--- src/rtl/sd_cmd_arbiter.sv ---
// Purpose : shares the SD CMD engine between software and DMA requesters (round-robin or DMA priority).
// Latency : req -> new_command 2 edges; cmd_complete -> done pulse 2 edges; timeout after TIMEOUT_CYCLES in WAIT.
// Backpress: one command in flight; requests arriving while busy stay pending (req level) until granted.
//
// Ports (all synchronous to i_clk_host, reset i_reset_host synchronous active-high):
//   i_sw_req/i_sw_index/i_sw_arg, o_sw_ack/o_sw_done       software requester
//   i_dma_req/i_dma_index/i_dma_arg, o_dma_ack/o_dma_done  DMA requester
//   o_new_command/o_cmd_index/o_cmd_argument               start pulse + latched command to CMD block
//   i_cmd_complete/i_cmd_index_error/i_response            completion from CMD block (first cycle used)
//   o_resp_out, o_err_index, o_err_timeout                 result of the last command
//   o_owner (0 = software, 1 = DMA), o_busy                current ownership
// Build option: define SD_CMD_ARB_DMA_PRIO_EN for fixed DMA priority instead of round-robin.
module sd_cmd_arbiter #(
    parameter int TIMEOUT_CYCLES = 1024,
    parameter int TO_W           = 16
) (
    input  logic         i_clk_host,
    input  logic         i_reset_host,
    input  logic         i_sw_req,
    input  logic [5:0]   i_sw_index,
    input  logic [31:0]  i_sw_arg,
    output logic         o_sw_ack,
    output logic         o_sw_done,
    input  logic         i_dma_req,
    input  logic [5:0]   i_dma_index,
    input  logic [31:0]  i_dma_arg,
    output logic         o_dma_ack,
    output logic         o_dma_done,
    output logic         o_new_command,
    output logic [5:0]   o_cmd_index,
    output logic [31:0]  o_cmd_argument,
    input  logic         i_cmd_complete,
    input  logic         i_cmd_index_error,
    input  logic [127:0] i_response,
    output logic [127:0] o_resp_out,
    output logic         o_err_index,
    output logic         o_err_timeout,
    output logic         o_owner,
    output logic         o_busy
);

    typedef enum logic [1:0] {
        S_IDLE  = 2'd0,
        S_ISSUE = 2'd1,
        S_WAIT  = 2'd2,
        S_DONE  = 2'd3
    } state_t;

    state_t         r_state;
    state_t         w_state_nxt;
    logic [TO_W-1:0] r_count;

    logic           r_sw_ack, r_sw_done, r_dma_ack, r_dma_done;
    logic           r_new_command, r_err_index, r_err_timeout, r_owner, r_busy;
    logic [5:0]     r_cmd_index;
    logic [31:0]    r_cmd_argument;
    logic [127:0]   r_resp_out;

    logic           w_pick_dma;
    logic           w_grant, w_issue, w_capture, w_timeout, w_finish, w_count_dec;
    logic           w_count_zero;

    assign w_count_zero = (r_count == '0);

`ifdef SD_CMD_ARB_DMA_PRIO_EN
    // DMA wins every tie; no history needed.
    assign w_pick_dma = i_dma_req;
`else
    // 1 = DMA was granted last. Reset to DMA so software wins the first tie.
    logic r_last_grant;

    always_ff @(posedge i_clk_host) begin
        if (i_reset_host) begin
            r_last_grant <= 1'b1;
        end else if (w_grant) begin
            r_last_grant <= w_pick_dma;
        end
    end

    assign w_pick_dma = i_dma_req & (~i_sw_req | ~r_last_grant);
`endif

    always_ff @(posedge i_clk_host) begin
        if (i_reset_host) begin
            r_state <= S_IDLE;
        end else begin
            r_state <= w_state_nxt;
        end
    end

    always_comb begin
        w_state_nxt = r_state;
        w_grant     = 1'b0;
        w_issue     = 1'b0;
        w_capture   = 1'b0;
        w_timeout   = 1'b0;
        w_finish    = 1'b0;
        w_count_dec = 1'b0;
        case (r_state)
            S_IDLE: begin
                if (i_sw_req || i_dma_req) begin
                    w_grant     = 1'b1;
                    w_state_nxt = S_ISSUE;
                end
            end
            S_ISSUE: begin
                w_issue     = 1'b1;
                w_state_nxt = S_WAIT;
            end
            S_WAIT: begin
                // Completion takes precedence over an expiring counter.
                if (i_cmd_complete) begin
                    w_capture   = 1'b1;
                    w_state_nxt = S_DONE;
                end else if (w_count_zero) begin
                    w_timeout   = 1'b1;
                    w_state_nxt = S_DONE;
                end else begin
                    w_count_dec = 1'b1;
                end
            end
            S_DONE: begin
                w_finish    = 1'b1;
                w_state_nxt = S_IDLE;
            end
            default: w_state_nxt = S_IDLE;
        endcase
    end

    always_ff @(posedge i_clk_host) begin
        if (i_reset_host) begin
            r_sw_ack       <= 1'b0;
            r_sw_done      <= 1'b0;
            r_dma_ack      <= 1'b0;
            r_dma_done     <= 1'b0;
            r_new_command  <= 1'b0;
            r_cmd_index    <= '0;
            r_cmd_argument <= '0;
            r_resp_out     <= '0;
            r_err_index    <= 1'b0;
            r_err_timeout  <= 1'b0;
            r_owner        <= 1'b0;
            r_busy         <= 1'b0;
            r_count        <= '0;
        end else begin
            // Pulse outputs default low every cycle.
            r_sw_ack      <= 1'b0;
            r_dma_ack     <= 1'b0;
            r_sw_done     <= 1'b0;
            r_dma_done    <= 1'b0;
            r_new_command <= 1'b0;

            if (w_grant) begin
                r_owner        <= w_pick_dma;
                r_busy         <= 1'b1;
                r_sw_ack       <= ~w_pick_dma;
                r_dma_ack      <= w_pick_dma;
                r_cmd_index    <= w_pick_dma ? i_dma_index : i_sw_index;
                r_cmd_argument <= w_pick_dma ? i_dma_arg : i_sw_arg;
            end

            if (w_issue) begin
                r_new_command <= 1'b1;
                r_err_index   <= 1'b0;
                r_err_timeout <= 1'b0;
                r_count       <= TO_W'(TIMEOUT_CYCLES - 1);
            end else if (w_count_dec) begin
                r_count <= r_count - TO_W'(1);
            end

            if (w_capture) begin
                r_resp_out  <= i_response;
                r_err_index <= i_cmd_index_error;
            end

            if (w_timeout) begin
                r_err_timeout <= 1'b1;
            end

            if (w_finish) begin
                r_sw_done  <= ~r_owner;
                r_dma_done <= r_owner;
                r_busy     <= 1'b0;
            end
        end
    end

    assign o_sw_ack       = r_sw_ack;
    assign o_sw_done      = r_sw_done;
    assign o_dma_ack      = r_dma_ack;
    assign o_dma_done     = r_dma_done;
    assign o_new_command  = r_new_command;
    assign o_cmd_index    = r_cmd_index;
    assign o_cmd_argument = r_cmd_argument;
    assign o_resp_out     = r_resp_out;
    assign o_err_index    = r_err_index;
    assign o_err_timeout  = r_err_timeout;
    assign o_owner        = r_owner;
    assign o_busy         = r_busy;

endmodule

--- config.mk ---
export PLATFORM = asap7
export DESIGN_NAME = sd_cmd_arbiter
export DESIGN_NICKNAME = d
export VERILOG_FILES = /design/src/rtl/sd_cmd_arbiter.sv
export SDC_FILE = /design/constraint.sdc
export NUM_CORES = 1
export LEC_CHECK = 0
export BUFFER_PORTS_ARGS = -buffer_cell BUFx2_ASAP7_75t_R
export CORE_MARGIN = 2
export CORE_UTILIZATION = 40
export CORNER = WC
export DETAILED_ROUTE_END_ITERATION = 10
export PLACE_DENSITY = 0.67
export SLEW_MARGIN = 30
export SYNTH_ARGS = -nofsm -noshare
export SYNTH_HDL_FRONTEND = slang
export SYNTH_SLANG_ARGS = --single-unit
--- constraint.sdc ---
# times in ps, capacitances in fF
create_clock -name i_clk_host -period 400 [get_ports i_clk_host]
set_clock_uncertainty 15 [all_clocks]
set_input_delay 40 -clock i_clk_host [delete_from_list [all_inputs] [get_ports i_clk_host]]
set_output_delay 40 -clock i_clk_host [all_outputs]
set_load 5 [all_outputs]
--- asap7_excerpts/config.mk ---
# Excerpt of asap7/config.mk
# The design's config.mk overrides what is set with ?=.
export DONT_USE_CELLS          = *x1p*_ASAP7* *xp*_ASAP7*
export DONT_USE_CELLS          += SDF* ICG*
export PLACE_DENSITY ?= 0.60
export MIN_ROUTING_LAYER       ?= M2
export MIN_CLK_ROUTING_LAYER   ?= M4
export MAX_ROUTING_LAYER       ?= M7
--- asap7_excerpts/tech.lef ---
# Excerpt of asap7/lef/asap7_tech_1x_201209.lef
LAYER M2
  TYPE ROUTING ;
  DIRECTION HORIZONTAL ;
  WIDTH 0.018 ;
  PITCH 0.045 0.036 ;
END M2
LAYER M3
  TYPE ROUTING ;
  DIRECTION VERTICAL ;
  PITCH 0.036 ;
  WIDTH 0.018 ;
END M3
LAYER M4
  TYPE ROUTING ;
  DIRECTION HORIZONTAL ;
  PITCH 0.048 ;
  WIDTH 0.024 ;
END M4
LAYER M5
  TYPE ROUTING ;
  DIRECTION VERTICAL ;
  PITCH 0.048 ;
  WIDTH 0.024 ;
END M5
LAYER M6
  TYPE ROUTING ;
  DIRECTION HORIZONTAL ;
  PITCH 0.064 ;
  WIDTH 0.032 ;
END M6
LAYER M7
  TYPE ROUTING ;
  DIRECTION VERTICAL ;
  PITCH 0.064 ;
  WIDTH 0.032 ;
  TYPE ROUTING ;
  DIRECTION VERTICAL ;
END M7
# Excerpt of asap7/lef/asap7sc7p5t_28_R_1x_220121a.lef
SITE asap7sc7p5t
  CLASS CORE ;
  SIZE 0.054 BY 0.270 ;
END asap7sc7p5t
--- asap7_excerpts/setRC.tcl ---
# Excerpt of asap7/setRC.tcl
# Resistance in kohm and capacitance in fF, per um of wire. Final timing uses extracted values instead.
set_layer_rc -layer M2 -resistance 4.62311E-02 -capacitance 1.84542E-01
set_layer_rc -layer M3 -resistance 3.63251E-02 -capacitance 1.53955E-01
set_layer_rc -layer M4 -resistance 2.03083E-02 -capacitance 1.89434E-01
set_layer_rc -layer M5 -resistance 1.93005E-02 -capacitance 1.71593E-01
set_layer_rc -layer M6 -resistance 1.18619E-02 -capacitance 1.76146E-01
set_layer_rc -layer M7 -resistance 1.25311E-02 -capacitance 1.47030E-01
set_wire_rc -signal -resistance 3.23151E-02 -capacitance 1.73323E-01
set_wire_rc -clock -resistance 5.13971E-02 -capacitance 1.44549E-01
--- asap7_excerpts/cells.lib ---
/* Parts of the Liberty data used for synthesis and timing (excerpt, values as in the source). It
   holds, for a selection of cell families, the type with the most total area after synthesis of the
   first run. It also covers part of the worst setup path after synthesis of the first run. Delay
   tables are given for some arcs of that path, cut to the rows and columns near its slews and
   loads. All files have the units and conditions of the first. Everything else is left out. */
/* asap7/lib/NLDM/asap7sc7p5t_INVBUF_RVT_SS_nldm_220122.lib.gz */
library (asap7sc7p5t_INVBUF_RVT_SS_nldm_211120) {
  delay_model : table_lookup;
  capacitive_load_unit (1,ff);
  leakage_power_unit : "1pW";
  time_unit : "1ps";
  voltage_unit : "1V";
  nom_temperature : 100;
  nom_voltage : 0.63;
  operating_conditions (PVT_0P63V_100C) {
    process : 1;
    temperature : 100;
    voltage : 0.63;
  }
  lu_table_template (delay_template_7x7_x1) {
    variable_1 : input_net_transition;
    variable_2 : total_output_net_capacitance;
  }
  cell (BUFx2_ASAP7_75t_R) {
    area : 0.0729;
    leakage_power () {
      value : 1885.9;
    }
    pin (Y) {
      direction : output;
      function : "A";
      max_capacitance : 92.16;
      timing () {
        related_pin : "A";
        timing_sense : positive_unate;
        timing_type : combinational;
        cell_rise (delay_template_7x7_x1) {
          index_1 ("5, 10, 20");
          index_2 ("1.44, 2.88, 5.76");
          values ( \
            "24.4071, 29.7048, 39.3654", \
            "26.3042, 31.6256, 41.1868", \
            "29.897, 35.1704, 44.8399" \
          );
        }
      }
    }
    pin (A) {
      direction : input;
      capacitance : 0.5065;
      rise_capacitance : 0.5065;
      fall_capacitance : 0.506375;
    }
  }
  cell (INVx2_ASAP7_75t_R) {
    area : 0.05832;
    pin (Y) {
      direction : output;
      function : "!A";
      max_capacitance : 92.16;
      timing () {
        related_pin : "A";
        timing_sense : negative_unate;
        timing_type : combinational;
        cell_fall (delay_template_7x7_x1) {
          index_1 ("20, 40, 80, 160");
          index_2 ("1.44, 2.88, 5.76");
          values ( \
            "12.669, 16.7959, 23.8112", \
            "17.0873, 22.8326, 31.5101", \
            "23.0666, 31.2309, 43.3065", \
            "31.041, 42.288, 59.2652" \
          );
        }
      }
    }
    pin (A) {
      direction : input;
      capacitance : 1.10936;
      rise_capacitance : 1.10936;
      fall_capacitance : 1.10765;
    }
  }
}
/* asap7/lib/NLDM/asap7sc7p5t_OA_RVT_SS_nldm_211120.lib.gz */
library (asap7sc7p5t_OA_RVT_SS_nldm_211120) {
  cell (OA211x2_ASAP7_75t_R) {
    area : 0.11664;
    leakage_power () {
      value : 2244.72;
    }
    pin (Y) {
      direction : output;
      function : "(A1 * B * C) + (A2 * B * C)";
      max_capacitance : 92.16;
    }
    pin (A1) {
      direction : input;
      capacitance : 0.452518;
      rise_capacitance : 0.450054;
      fall_capacitance : 0.452518;
    }
    pin (A2) {
      direction : input;
      capacitance : 0.481403;
      rise_capacitance : 0.481403;
      fall_capacitance : 0.480953;
    }
    pin (B) {
      direction : input;
      capacitance : 0.364942;
      rise_capacitance : 0.364942;
      fall_capacitance : 0.359935;
    }
    pin (C) {
      direction : input;
      capacitance : 0.375156;
      rise_capacitance : 0.375156;
      fall_capacitance : 0.368269;
    }
  }
}
/* asap7/lib/NLDM/asap7sc7p5t_SEQ_RVT_SS_nldm_220123.lib */
library (asap7sc7p5t_SEQ_RVT_SS_nldm_220123) {
  lu_table_template (delay_template_7x7) {
    variable_1 : input_net_transition;
    variable_2 : total_output_net_capacitance;
  }
  cell (DFFHQNx1_ASAP7_75t_R) {
    area : 0.2916;
    leakage_power () {
      value : 3148.24;
    }
    pin (QN) {
      direction : output;
      function : "IQN";
      max_capacitance : 46.08;
      timing () {
        related_pin : "CLK";
        timing_sense : non_unate;
        timing_type : rising_edge;
        cell_rise (delay_template_7x7) {
          index_1 ("5, 10");
          index_2 ("1.44, 2.88, 5.76");
          values ( \
            "76.5347, 89.0468, 110.158", \
            "78.3365, 90.8545, 111.962" \
          );
        }
      }
    }
    pin (CLK) {
      direction : input;
      capacitance : 0.446638;
      rise_capacitance : 0.446567;
      fall_capacitance : 0.446638;
    }
    pin (D) {
      direction : input;
      capacitance : 0.524726;
      rise_capacitance : 0.524726;
      fall_capacitance : 0.518657;
    }
    ff (IQN,IQNN) {
      clocked_on : "CLK";
      next_state : "!D";
    }
  }
}
/* asap7/lib/NLDM/asap7sc7p5t_SIMPLE_RVT_SS_nldm_211120.lib.gz */
library (asap7sc7p5t_SIMPLE_RVT_SS_nldm_211120) {
  lu_table_template (delay_template_7x7_x1) {
    variable_1 : input_net_transition;
    variable_2 : total_output_net_capacitance;
  }
  cell (NAND2x1_ASAP7_75t_R) {
    area : 0.08748;
    leakage_power () {
      value : 1019.9;
    }
    pin (Y) {
      direction : output;
      function : "(!A) + (!B)";
      max_capacitance : 46.08;
    }
    pin (A) {
      direction : input;
      capacitance : 0.924899;
      rise_capacitance : 0.924899;
      fall_capacitance : 0.89242;
    }
    pin (B) {
      direction : input;
      capacitance : 0.924444;
      rise_capacitance : 0.924352;
      fall_capacitance : 0.924444;
    }
  }
  cell (OR3x1_ASAP7_75t_R) {
    area : 0.08748;
    pin (Y) {
      direction : output;
      function : "(A) + (B) + (C)";
      max_capacitance : 46.08;
      timing () {
        related_pin : "B";
        timing_sense : positive_unate;
        timing_type : combinational;
        cell_fall (delay_template_7x7_x1) {
          index_1 ("20, 40, 80");
          index_2 ("0.72, 1.44");
          values ( \
            "45.6194, 51.1394", \
            "49.9718, 55.5064", \
            "57.4705, 63.2275" \
          );
        }
      }
    }
    pin (A) {
      direction : input;
      capacitance : 0.549179;
      rise_capacitance : 0.549179;
      fall_capacitance : 0.548439;
    }
    pin (B) {
      direction : input;
      capacitance : 0.510903;
      rise_capacitance : 0.504309;
      fall_capacitance : 0.510903;
    }
    pin (C) {
      direction : input;
      capacitance : 0.511424;
      rise_capacitance : 0.50249;
      fall_capacitance : 0.511424;
    }
  }
}
# The excerpt's cells in the synthesized netlist of the first run
[synth_cells_by_type]
columns = ["cell", "count", "total_area_um2"]
rows = [
  ["DFFHQNx1", 194, 56.570],
  ["OA211x2", 209, 24.378],
  ["BUFx2", 221, 16.111],
  ["NAND2x1", 177, 15.484],
  ["OR3x1", 7, 0.612],
  ["INVx2", 1, 0.058],
  ["other types (25)", 358, 25.471],
  ["total", 1167, 138.685],
]

# Worst setup path after synthesis of the first run, arc by arc
# No wires, ideal clock.
[synth_launch]
path_type = "reg2reg"
launch_clock_arrival_ps = 0.0
[synth_path_arcs]
columns = ["cell", "arc", "edges", "input_transition_ps", "output_load_fF", "arc_delay_ps", "t_out_ps"]
rows = [
  ["DFFHQNx1", "CLK to QN", "rise to rise", 0.0, 3.02, 88.3, 88.3],
  ["INVx2", "A to Y", "rise to fall", 60.7, 4.50, 33.1, 121.3],
  ["OR3x1", "B to Y", "fall to fall", 35.7, 0.51, 47.4, 168.7],
  ["BUFx2", "A to Y", "fall to fall", 16.9, 3.14, 37.2, 205.9],
  ["BUFx3", "A to Y", "fall to fall", 23.1, 5.15, 39.0, 244.9],
  ["BUFx3", "A to Y", "fall to fall", 24.5, 9.24, 46.8, 291.6],
  ["NAND2x1", "B to Y", "fall to rise", 37.6, 0.36, 19.4, 311.1],
  ["OA211x2", "B to Y", "rise to rise", 23.3, 0.51, 39.5, 350.6],
  ["BUFx2", "A to Y", "rise to rise", 16.1, 0.52, 25.1, 375.7],
]
[synth_capture]
t_arrival_ps = 375.7
required_ps = 357.4
path_slack_ps = -18.3

==> flow_metrics.py, run 1 <==
metrics = {
    "flow_run": {
        "max_cap_violations": 0,
    },
    "run_status": {
        "violations": "setup timing",
        "outcome": "finished with violations",
    },
    "clock_network": {
        "htree_levels": 4,
        "cts_buffers": 17,
        "clk-insertion-delay-late_ps": 128,
        "clkTransAtPathRegs_ps": 28,
        "cts_root_buf": "BUFx4",
        "cts_sinks": 194,
        "cts_tree": "done",
        "clock_path_buffers": 2,
    },
    "critical_path": {
        "path_cells": "INVx2 -> OR3x1 -> BUFx6f -> BUFx12f -> NAND2x1 -> OA211x2 -> BUFx2",
        "critPathKind": "register to register",
        "start_kind": "register",
        "worst_path_max_delay_cell": "DFFHQNx1",
        "cp_num_buf_inv": 4,
        "cp.required_ps": 491,
        "endpoint_kind": "register",
        "critPathMaxStageDelay_ps": 92,
        "crit_path_max_fanout": 22,
        "cpLargestDelayFamily": "buffers and inverters",
        "critPathArrivalTime_ps": 493,
    },
    "synthesis": {
        "synth_comb_area_leader": "compound AO/OA/AOI/OAI gates",
        "async_flop_share_pct": 0,
        "synth_fp_nets": 1377,
        "synth_seq_area_share_pct": 40.79,
        "synth_seq_cells": 194,
        "synth_compound_area_share_pct": 23.27,
        "synth_flop_cell": "DFFHQNx1",
        "yosysWarnings": 1,
        "yosys.area_share.adder_pct": 0,
        "synthCells": 1167,
        "syn_avg_cell_area_um2": 0.1188,
        "synth.distinct_cells": 31,
        "yosys.area_share.xor_xnor_pct": 0,
        "syn_area_um2": 138.7,
        "synth_simple_gate_area_share_pct": 15.71,
    },
    "pwr": {
        "cellPowerDensity_nw_per_um2": 6476,
        "ir_worst_vdd_mv": 3.191,
        "cellInternalPower_mw": 0.8971,
        "p_seq_share_pct": 41.2,
        "switching_power_mw": 0.3969,
        "leakagePower_nw": 2779,
        "combPwrFrac_pct": 30.4,
        "clkPwrFrac_pct": 28.3,
        "swShare_pct": 30.61,
    },
    "die": {
        "core_area_um2": 340.1,
        "die_y_um": 22.62,
        "die_area_um2": 511.7,
        "start_util_pct": 40.78,
        "ios": 385,
        "fp-row-count": 68,
        "die_w_um": 22.62,
    },
    "placed_design": {
        "dp_cells": 1494,
        "dpl_worst_slack_ps": 13.99,
        "portBuffers": 384,
        "place.gp.congestion": 0.5812,
        "placed_cell_area_um2": 157.0,
        "place_hpwl_um": 2829,
    },
    "global_route": {
        "grt_pass1_vias": 11058,
        "track_usage_pct": 8.966,
        "grt_max_degree": 37,
        "grt_pass1_wl_um": 5882,
        "grt-ovfl-total": 0,
    },
    "timing": {
        "hold_viol_final": 0,
        "post-route-min-period_ps": 401.5,
        "fmax_ghz": 2.491,
        "fin_ws_ps": -1.504,
        "finalCritPeriodShare_pct": 100.4,
        "rsz0062_at_grt": "yes",
        "fin_tns_setup_ps": -2.268,
        "maxSlewHeadroom_pct": 52.01,
        "setup_viol": 2,
        "slew_viol_final": 0,
        "tightestPinTransition_ps": 153.6,
    },
    "drt": {
        "route.m3.wl_um": 2013,
        "drc": 0,
        "routed-wl-m4_um": 560,
        "drt-m2-wl_um": 1446,
        "wirelength_um": 4329,
        "dr.first_iter.drc_count": 321,
        "dr.pass1.iters": 4,
        "vias": 12964,
        "wl_per_cell_um": 2.134,
        "vias_per_cell": 6.389,
        "ant_nets": 0,
    },
    "finish": {
        "diodes": 0,
        "design_area_um2": 200.2,
        "area_delta_synth_final_pct": 44.39,
        "mostFrequentLayoutCells": "BUFx2 (925), OA211x2 (209), INVx1 (193), DFFHQNx1 (193), NAND2x1 (177)",
        "fillCellCount": 1437,
        "nNetsFinal": 2091,
        "drive_above_1_share_pct": 64.34,
        "final_common_cell": "BUFx2",
        "finalNonFillerCells": 2029,
        "post-route-util_pct": 58.88,
    },
    "hold_path": {
        "min_path_type": "input port to register",
    },
}
==> registers in the layout (all words and copies together) (netlist names) <==
signal / cells
o_sw_done: 1
o_sw_ack: 1
o_cmd_index: 6
r_last_grant: 1
o_dma_ack: 1
o_busy: 1
o_owner: 1
o_err_timeout: 1
o_dma_done: 1
o_err_index: 1
o_new_command: 1
o_cmd_argument: 32
o_resp_out: 128
r_count: 16
r_state: 2
==> cells by family after synthesis <==
group | count (synthesis)
AO/OA/AOI/OAI | 285
flip-flops | 194
buffers and inverters | 448
AND/OR/NAND/NOR | 240
==> path summary, 6_finish.rpt <==
kind	start	end	slack (ps)	cells past startpoint
worst max-delay path	r_state[0]$_SDFFE_PP0P_	o_resp_out[73]$_SDFFE_PP0P_	-2	7
worst min-delay path	i_dma_arg[3]	o_cmd_argument[3]$_SDFFE_PP0P_	6	4
worst max register to register	r_state[0]$_SDFFE_PP0P_	o_resp_out[73]$_SDFFE_PP0P_	-2	7
worst min register to register	o_busy$_SDFFE_PP0P_	o_busy$_SDFFE_PP0P_	73	1
==> layout make-up <==
type | instances | area (µm²) | share of cell area, %
clock buffers | 22 | 4.359 | 2.177
clock inverters | 9 | 1.881 | 0.9393
inverters | 195 | 8.588 | 4.289
multi-input cells | 525 | 54.05 | 26.99
flip-flops and latches | 194 | 56.59 | 28.26
well taps | 136 | 3.966 | 1.980
repair buffers | 948 | 70.82 | 35.36
==> power groups by stage <==
stage | combinational [mW] | sequential, mW | clock, mW
after CTS | 0.359 | 0.534 | 0.372
after floorplan | 0.268 | 0.549 | 0
after global placement | 0.316 | 0.550 | 0
after detailed placement | 0.318 | 0.550 | 0
after global routing | 0.411 | 0.536 | 0.385
final | 0.395 | 0.535 | 0.367
==> per-layer routing <==
layer	share of wire, %	up-vias	global-route usage, %
M1	-	5072	-
M2	33	6625	18.26
M3	47	1037	17.26
M4	13	230	4.444
M5	7.1	0	4.051
M6	0	0	0
M7	0	-	0
==> cells in the mapped netlist (2+ instances only) <==
cell	instances	share of area, %
NOR2x1	6	0.38
AO21x1	43	2.7
AND2x2	7	0.44
INVx1	194	6.1
DFFHQNx1	194	41
AND4x2	2	0.17
BUFx4f	11	0.93
OA21x2	12	0.88
OR3x1	7	0.44
OR5x1	3	0.25
BUFx2	221	12
BUFx6f	2	0.21
AND3x1	14	0.88
BUFx3	18	1.1
OAI21x1	9	0.76
OR2x2	2	0.13
AOI211x1	2	0.25
OR4x1	9	0.66
NAND2x1	177	11
AO32x1	2	0.17
AO31x2	2	0.34
AOI21x1	5	0.42
OA211x2	209	18
AND4x1	9	0.66
==> stage by stage <==
step	power (mW)	hold slack (ps)
final	1.297	5.809
after global routing	1.333	-2.658
after floorplan	0.8171	61.14
after global placement	0.8653	72.72
after detailed placement	0.8671	71.45
after CTS	1.266	-59.65
==> worst reg2reg max path: cells and delay by family (launching register included) <==
family                 cells  stage delay [ps]
AOI/OAI and AO/OA          1               44
buffers and inverters      4              141
DFF                        1               92
and+or+nand+nor            2               88
==> timing repair <==
| action | in CTS | in global routing |
|---|---|---|
| endpoints found under the setup margin | 0 | 48 |
| resized for setup | 0 | 5 |
| endpoints found under the hold margin | 178 | 109 |
| setup buffers | 0 | 5 |
| hold buffers | 307 | 192 |
Power figures use the tool's default switching activity.
==> run 2: changes to the inputs <==
--- a/config.mk
+++ b/config.mk
@@ -11,6 +11,7 @@
 export CORNER = WC
 export DETAILED_ROUTE_END_ITERATION = 10
 export PLACE_DENSITY = 0.67
+export RECOVER_POWER = 100
 export SLEW_MARGIN = 30
 export SYNTH_ARGS = -nofsm -noshare
 export SYNTH_HDL_FRONTEND = slang
==> run 2 against run 1 <==
Net effect:
- the run still ends with setup timing unresolved
- critical path depth stayed put
- die area did not move
- maximum frequency about the same
- hold slack lost 0.45 ps
- via count grew 0.58%
- clock power about the same
- setup slack got worse by 0.20 ps
- critical path type unchanged
- largest cell class unchanged
==> flow_metrics.py, run 2 (same netlist as run 1, synthesis figures left out) <==
metrics = {
    "timing": {
        "whs_ps": 5.355,
        "tightestPinTransition_ps": 151.5,
        "post-route-min-period_ps": 401.7,
        "setup_viol": 2,
        "fin_ws_ps": -1.700,
        "maxSlewHeadroom_pct": 52.66,
        "rsz0062_at_grt": "yes",
        "hold_viol_final": 0,
        "slew_viol_final": 0,
        "fmax_ghz": 2.489,
        "finalCritPeriodShare_pct": 100.4,
    },
    "global_route": {
        "grt_max_degree": 37,
        "grt-ovfl-total": 0,
        "grtUsagem2_pct": 18.26,
        "track_usage_pct": 8.966,
        "grt_pass1_vias": 11058,
        "busiest_layer": "M2",
        "m3_usage_pct": 17.26,
        "grt_pass1_wl_um": 5882,
        "use_m4_pct": 4.444,
    },
    "critical_path": {
        "start_kind": "register",
        "startpoint": "r_state[0]$_SDFFE_PP0P_",
        "rrSetupSlack_ps": -2,
        "crit_path_max_fanout": 22,
        "critPathArrivalTime_ps": 493,
        "critPathKind": "register to register",
        "crit_end": "o_resp_out[73]$_SDFFE_PP0P_",
        "r2r_cells": 7,
        "cp.required_ps": 492,
        "r2r_start": "r_state[0]$_SDFFE_PP0P_",
        "r2r_end": "o_resp_out[73]$_SDFFE_PP0P_",
        "endpoint_kind": "register",
    },
    "run_status": {
        "violations": "setup timing",
        "outcome": "finished with violations",
    },
    "die": {
        "core_area_um2": 340.1,
        "die_area_um2": 511.7,
        "start_util_pct": 40.78,
        "ios": 385,
        "fp-row-count": 68,
        "die_y_um": 22.62,
        "die_w_um": 22.62,
    },
    "pwr": {
        "switching_power_mw": 0.3969,
        "p_seq_share_pct": 41.3,
        "leakagePower_nw": 2771,
        "ir_worst_vdd_mv": 3.188,
        "swShare_pct": 30.65,
        "clkPwrFrac_pct": 28.4,
        "cellInternalPower_mw": 0.8954,
        "combPwrFrac_pct": 30.3,
        "cellPowerDensity_nw_per_um2": 6477,
    },
    "clock_network": {
        "clock_path_buffers": 2,
        "cts_tree": "done",
        "htree_levels": 4,
        "cts_buffers": 17,
        "clk-insertion-delay-late_ps": 129,
        "clkTransAtPathRegs_ps": 28,
        "cts_root_buf": "BUFx4",
        "cts_sinks": 194,
    },
    "finish": {
        "largest_register_ffs": 128,
        "area_delta_synth_final_pct": 44.19,
        "mostFrequentLayoutCells": "BUFx2 (930), OA211x2 (209), INVx1 (193), DFFHQNx1 (193), NAND2x1 (177)",
        "final_common_cell": "BUFx2",
        "finalNonFillerCells": 2029,
        "drive_above_1_share_pct": 64.34,
        "post-route-util_pct": 58.80,
        "nNetsFinal": 2091,
        "diodes": 0,
    },
    "hold_path": {
        "min_path_type": "input port to register",
        "hp-start": "i_dma_arg[3]",
    },
    "placed_design": {
        "dp_cells": 1494,
        "place.gp.congestion": 0.5812,
        "portBuffers": 384,
        "place_hpwl_um": 2829,
    },
    "drt": {
        "ant_nets": 0,
        "drc": 0,
        "drt-m2-wl_um": 1449,
        "dr.first_iter.drc_count": 302,
        "route.m3.wl_um": 2027,
        "wirelength_um": 4343,
        "vias_per_cell": 6.426,
        "routed-wl-m4_um": 554,
        "dr.pass1.iters": 4,
        "vias": 13039,
        "wl_per_cell_um": 2.140,
    },
    "flow_run": {
        "max_cap_violations": 0,
    },
}
## run 2: cell count changes in the layout (fill, tap and decap cells not counted)
cell | previous run | this run
BUFx2 | 925 | 930
BUFx3 | 4 | 3
BUFx5 | 3 | 2
BUFx6f | 15 | 12
## run 2: through the flow
step           power (mW)  setup WS, ps  instance area [µm²]  setup TNS [ps]
3_5_place_dp       0.8671         13.99                157.0               0
5_1_grt             1.331        -9.241                200.0          -90.87
4_1_cts             1.266         6.321                185.6               0
3_3_place_gp       0.8653         15.67                157.0               0
6_report            1.295        -1.700                200.0          -2.920
2_1_floorplan      0.8171        -7.367                140.5          -10.78
## run 2: layer usage
layer / part of all wire [%] / vias up
M7: 0 / -
M6: 0 / 0
M5: 7.2 / 0
M4: 13 / 225
M3: 47 / 1034
M2: 33 / 6708
M1: - / 5072
## run 2: power groups by stage
stage	clock (mW)	combinational [mW]	sequential [mW]
after floorplan	0	0.268	0.549
after global placement	0	0.316	0.550
after global routing	0.385	0.409	0.536
after CTS	0.372	0.359	0.534
after detailed placement	0	0.318	0.550
final	0.368	0.393	0.535
## run 2: critical path: stages, from the launching register on
cell      delay [ps]
DFFHQNx1          92
INVx2             17
OR3x1             57
BUFx6f            43
BUFx12f           43
NAND2x1           24
OA211x2           44
BUFx2             28
## run 2: area by class of cell
type	count	area, µm²
Tap cell	136	3.966
Inverter	195	8.588
Fill cell	1442	140.1
Sequential cell	194	56.59
Clock buffer	22	4.359
Multi-Input combinational cell	525	54.05
Timing Repair Buffer	948	70.54
Clock inverter	9	1.881
## run 2: timing repair
item,CTS,global route
hold buffers,307,192
endpoints found under the setup margin,0,48
resized for setup,0,5
endpoints found under the hold margin,178,109
setup buffers,0,5
## run 2: worst min-delay path by stage
stage	to	slack, ps	depth (start not counted)
after detailed placement	o_busy$_SDFFE_PP0P_	71	1
final	o_cmd_argument[3]$_SDFFE_PP0P_	5	4
after global placement	o_busy$_SDFFE_PP0P_	73	1
after floorplan	r_count[0]$_SDFFE_PP0P_	61	2
after global routing	o_cmd_argument[3]$_SDFFE_PP0P_	-3	4
after CTS	o_resp_out[97]$_SDFFE_PP0P_	-60	2
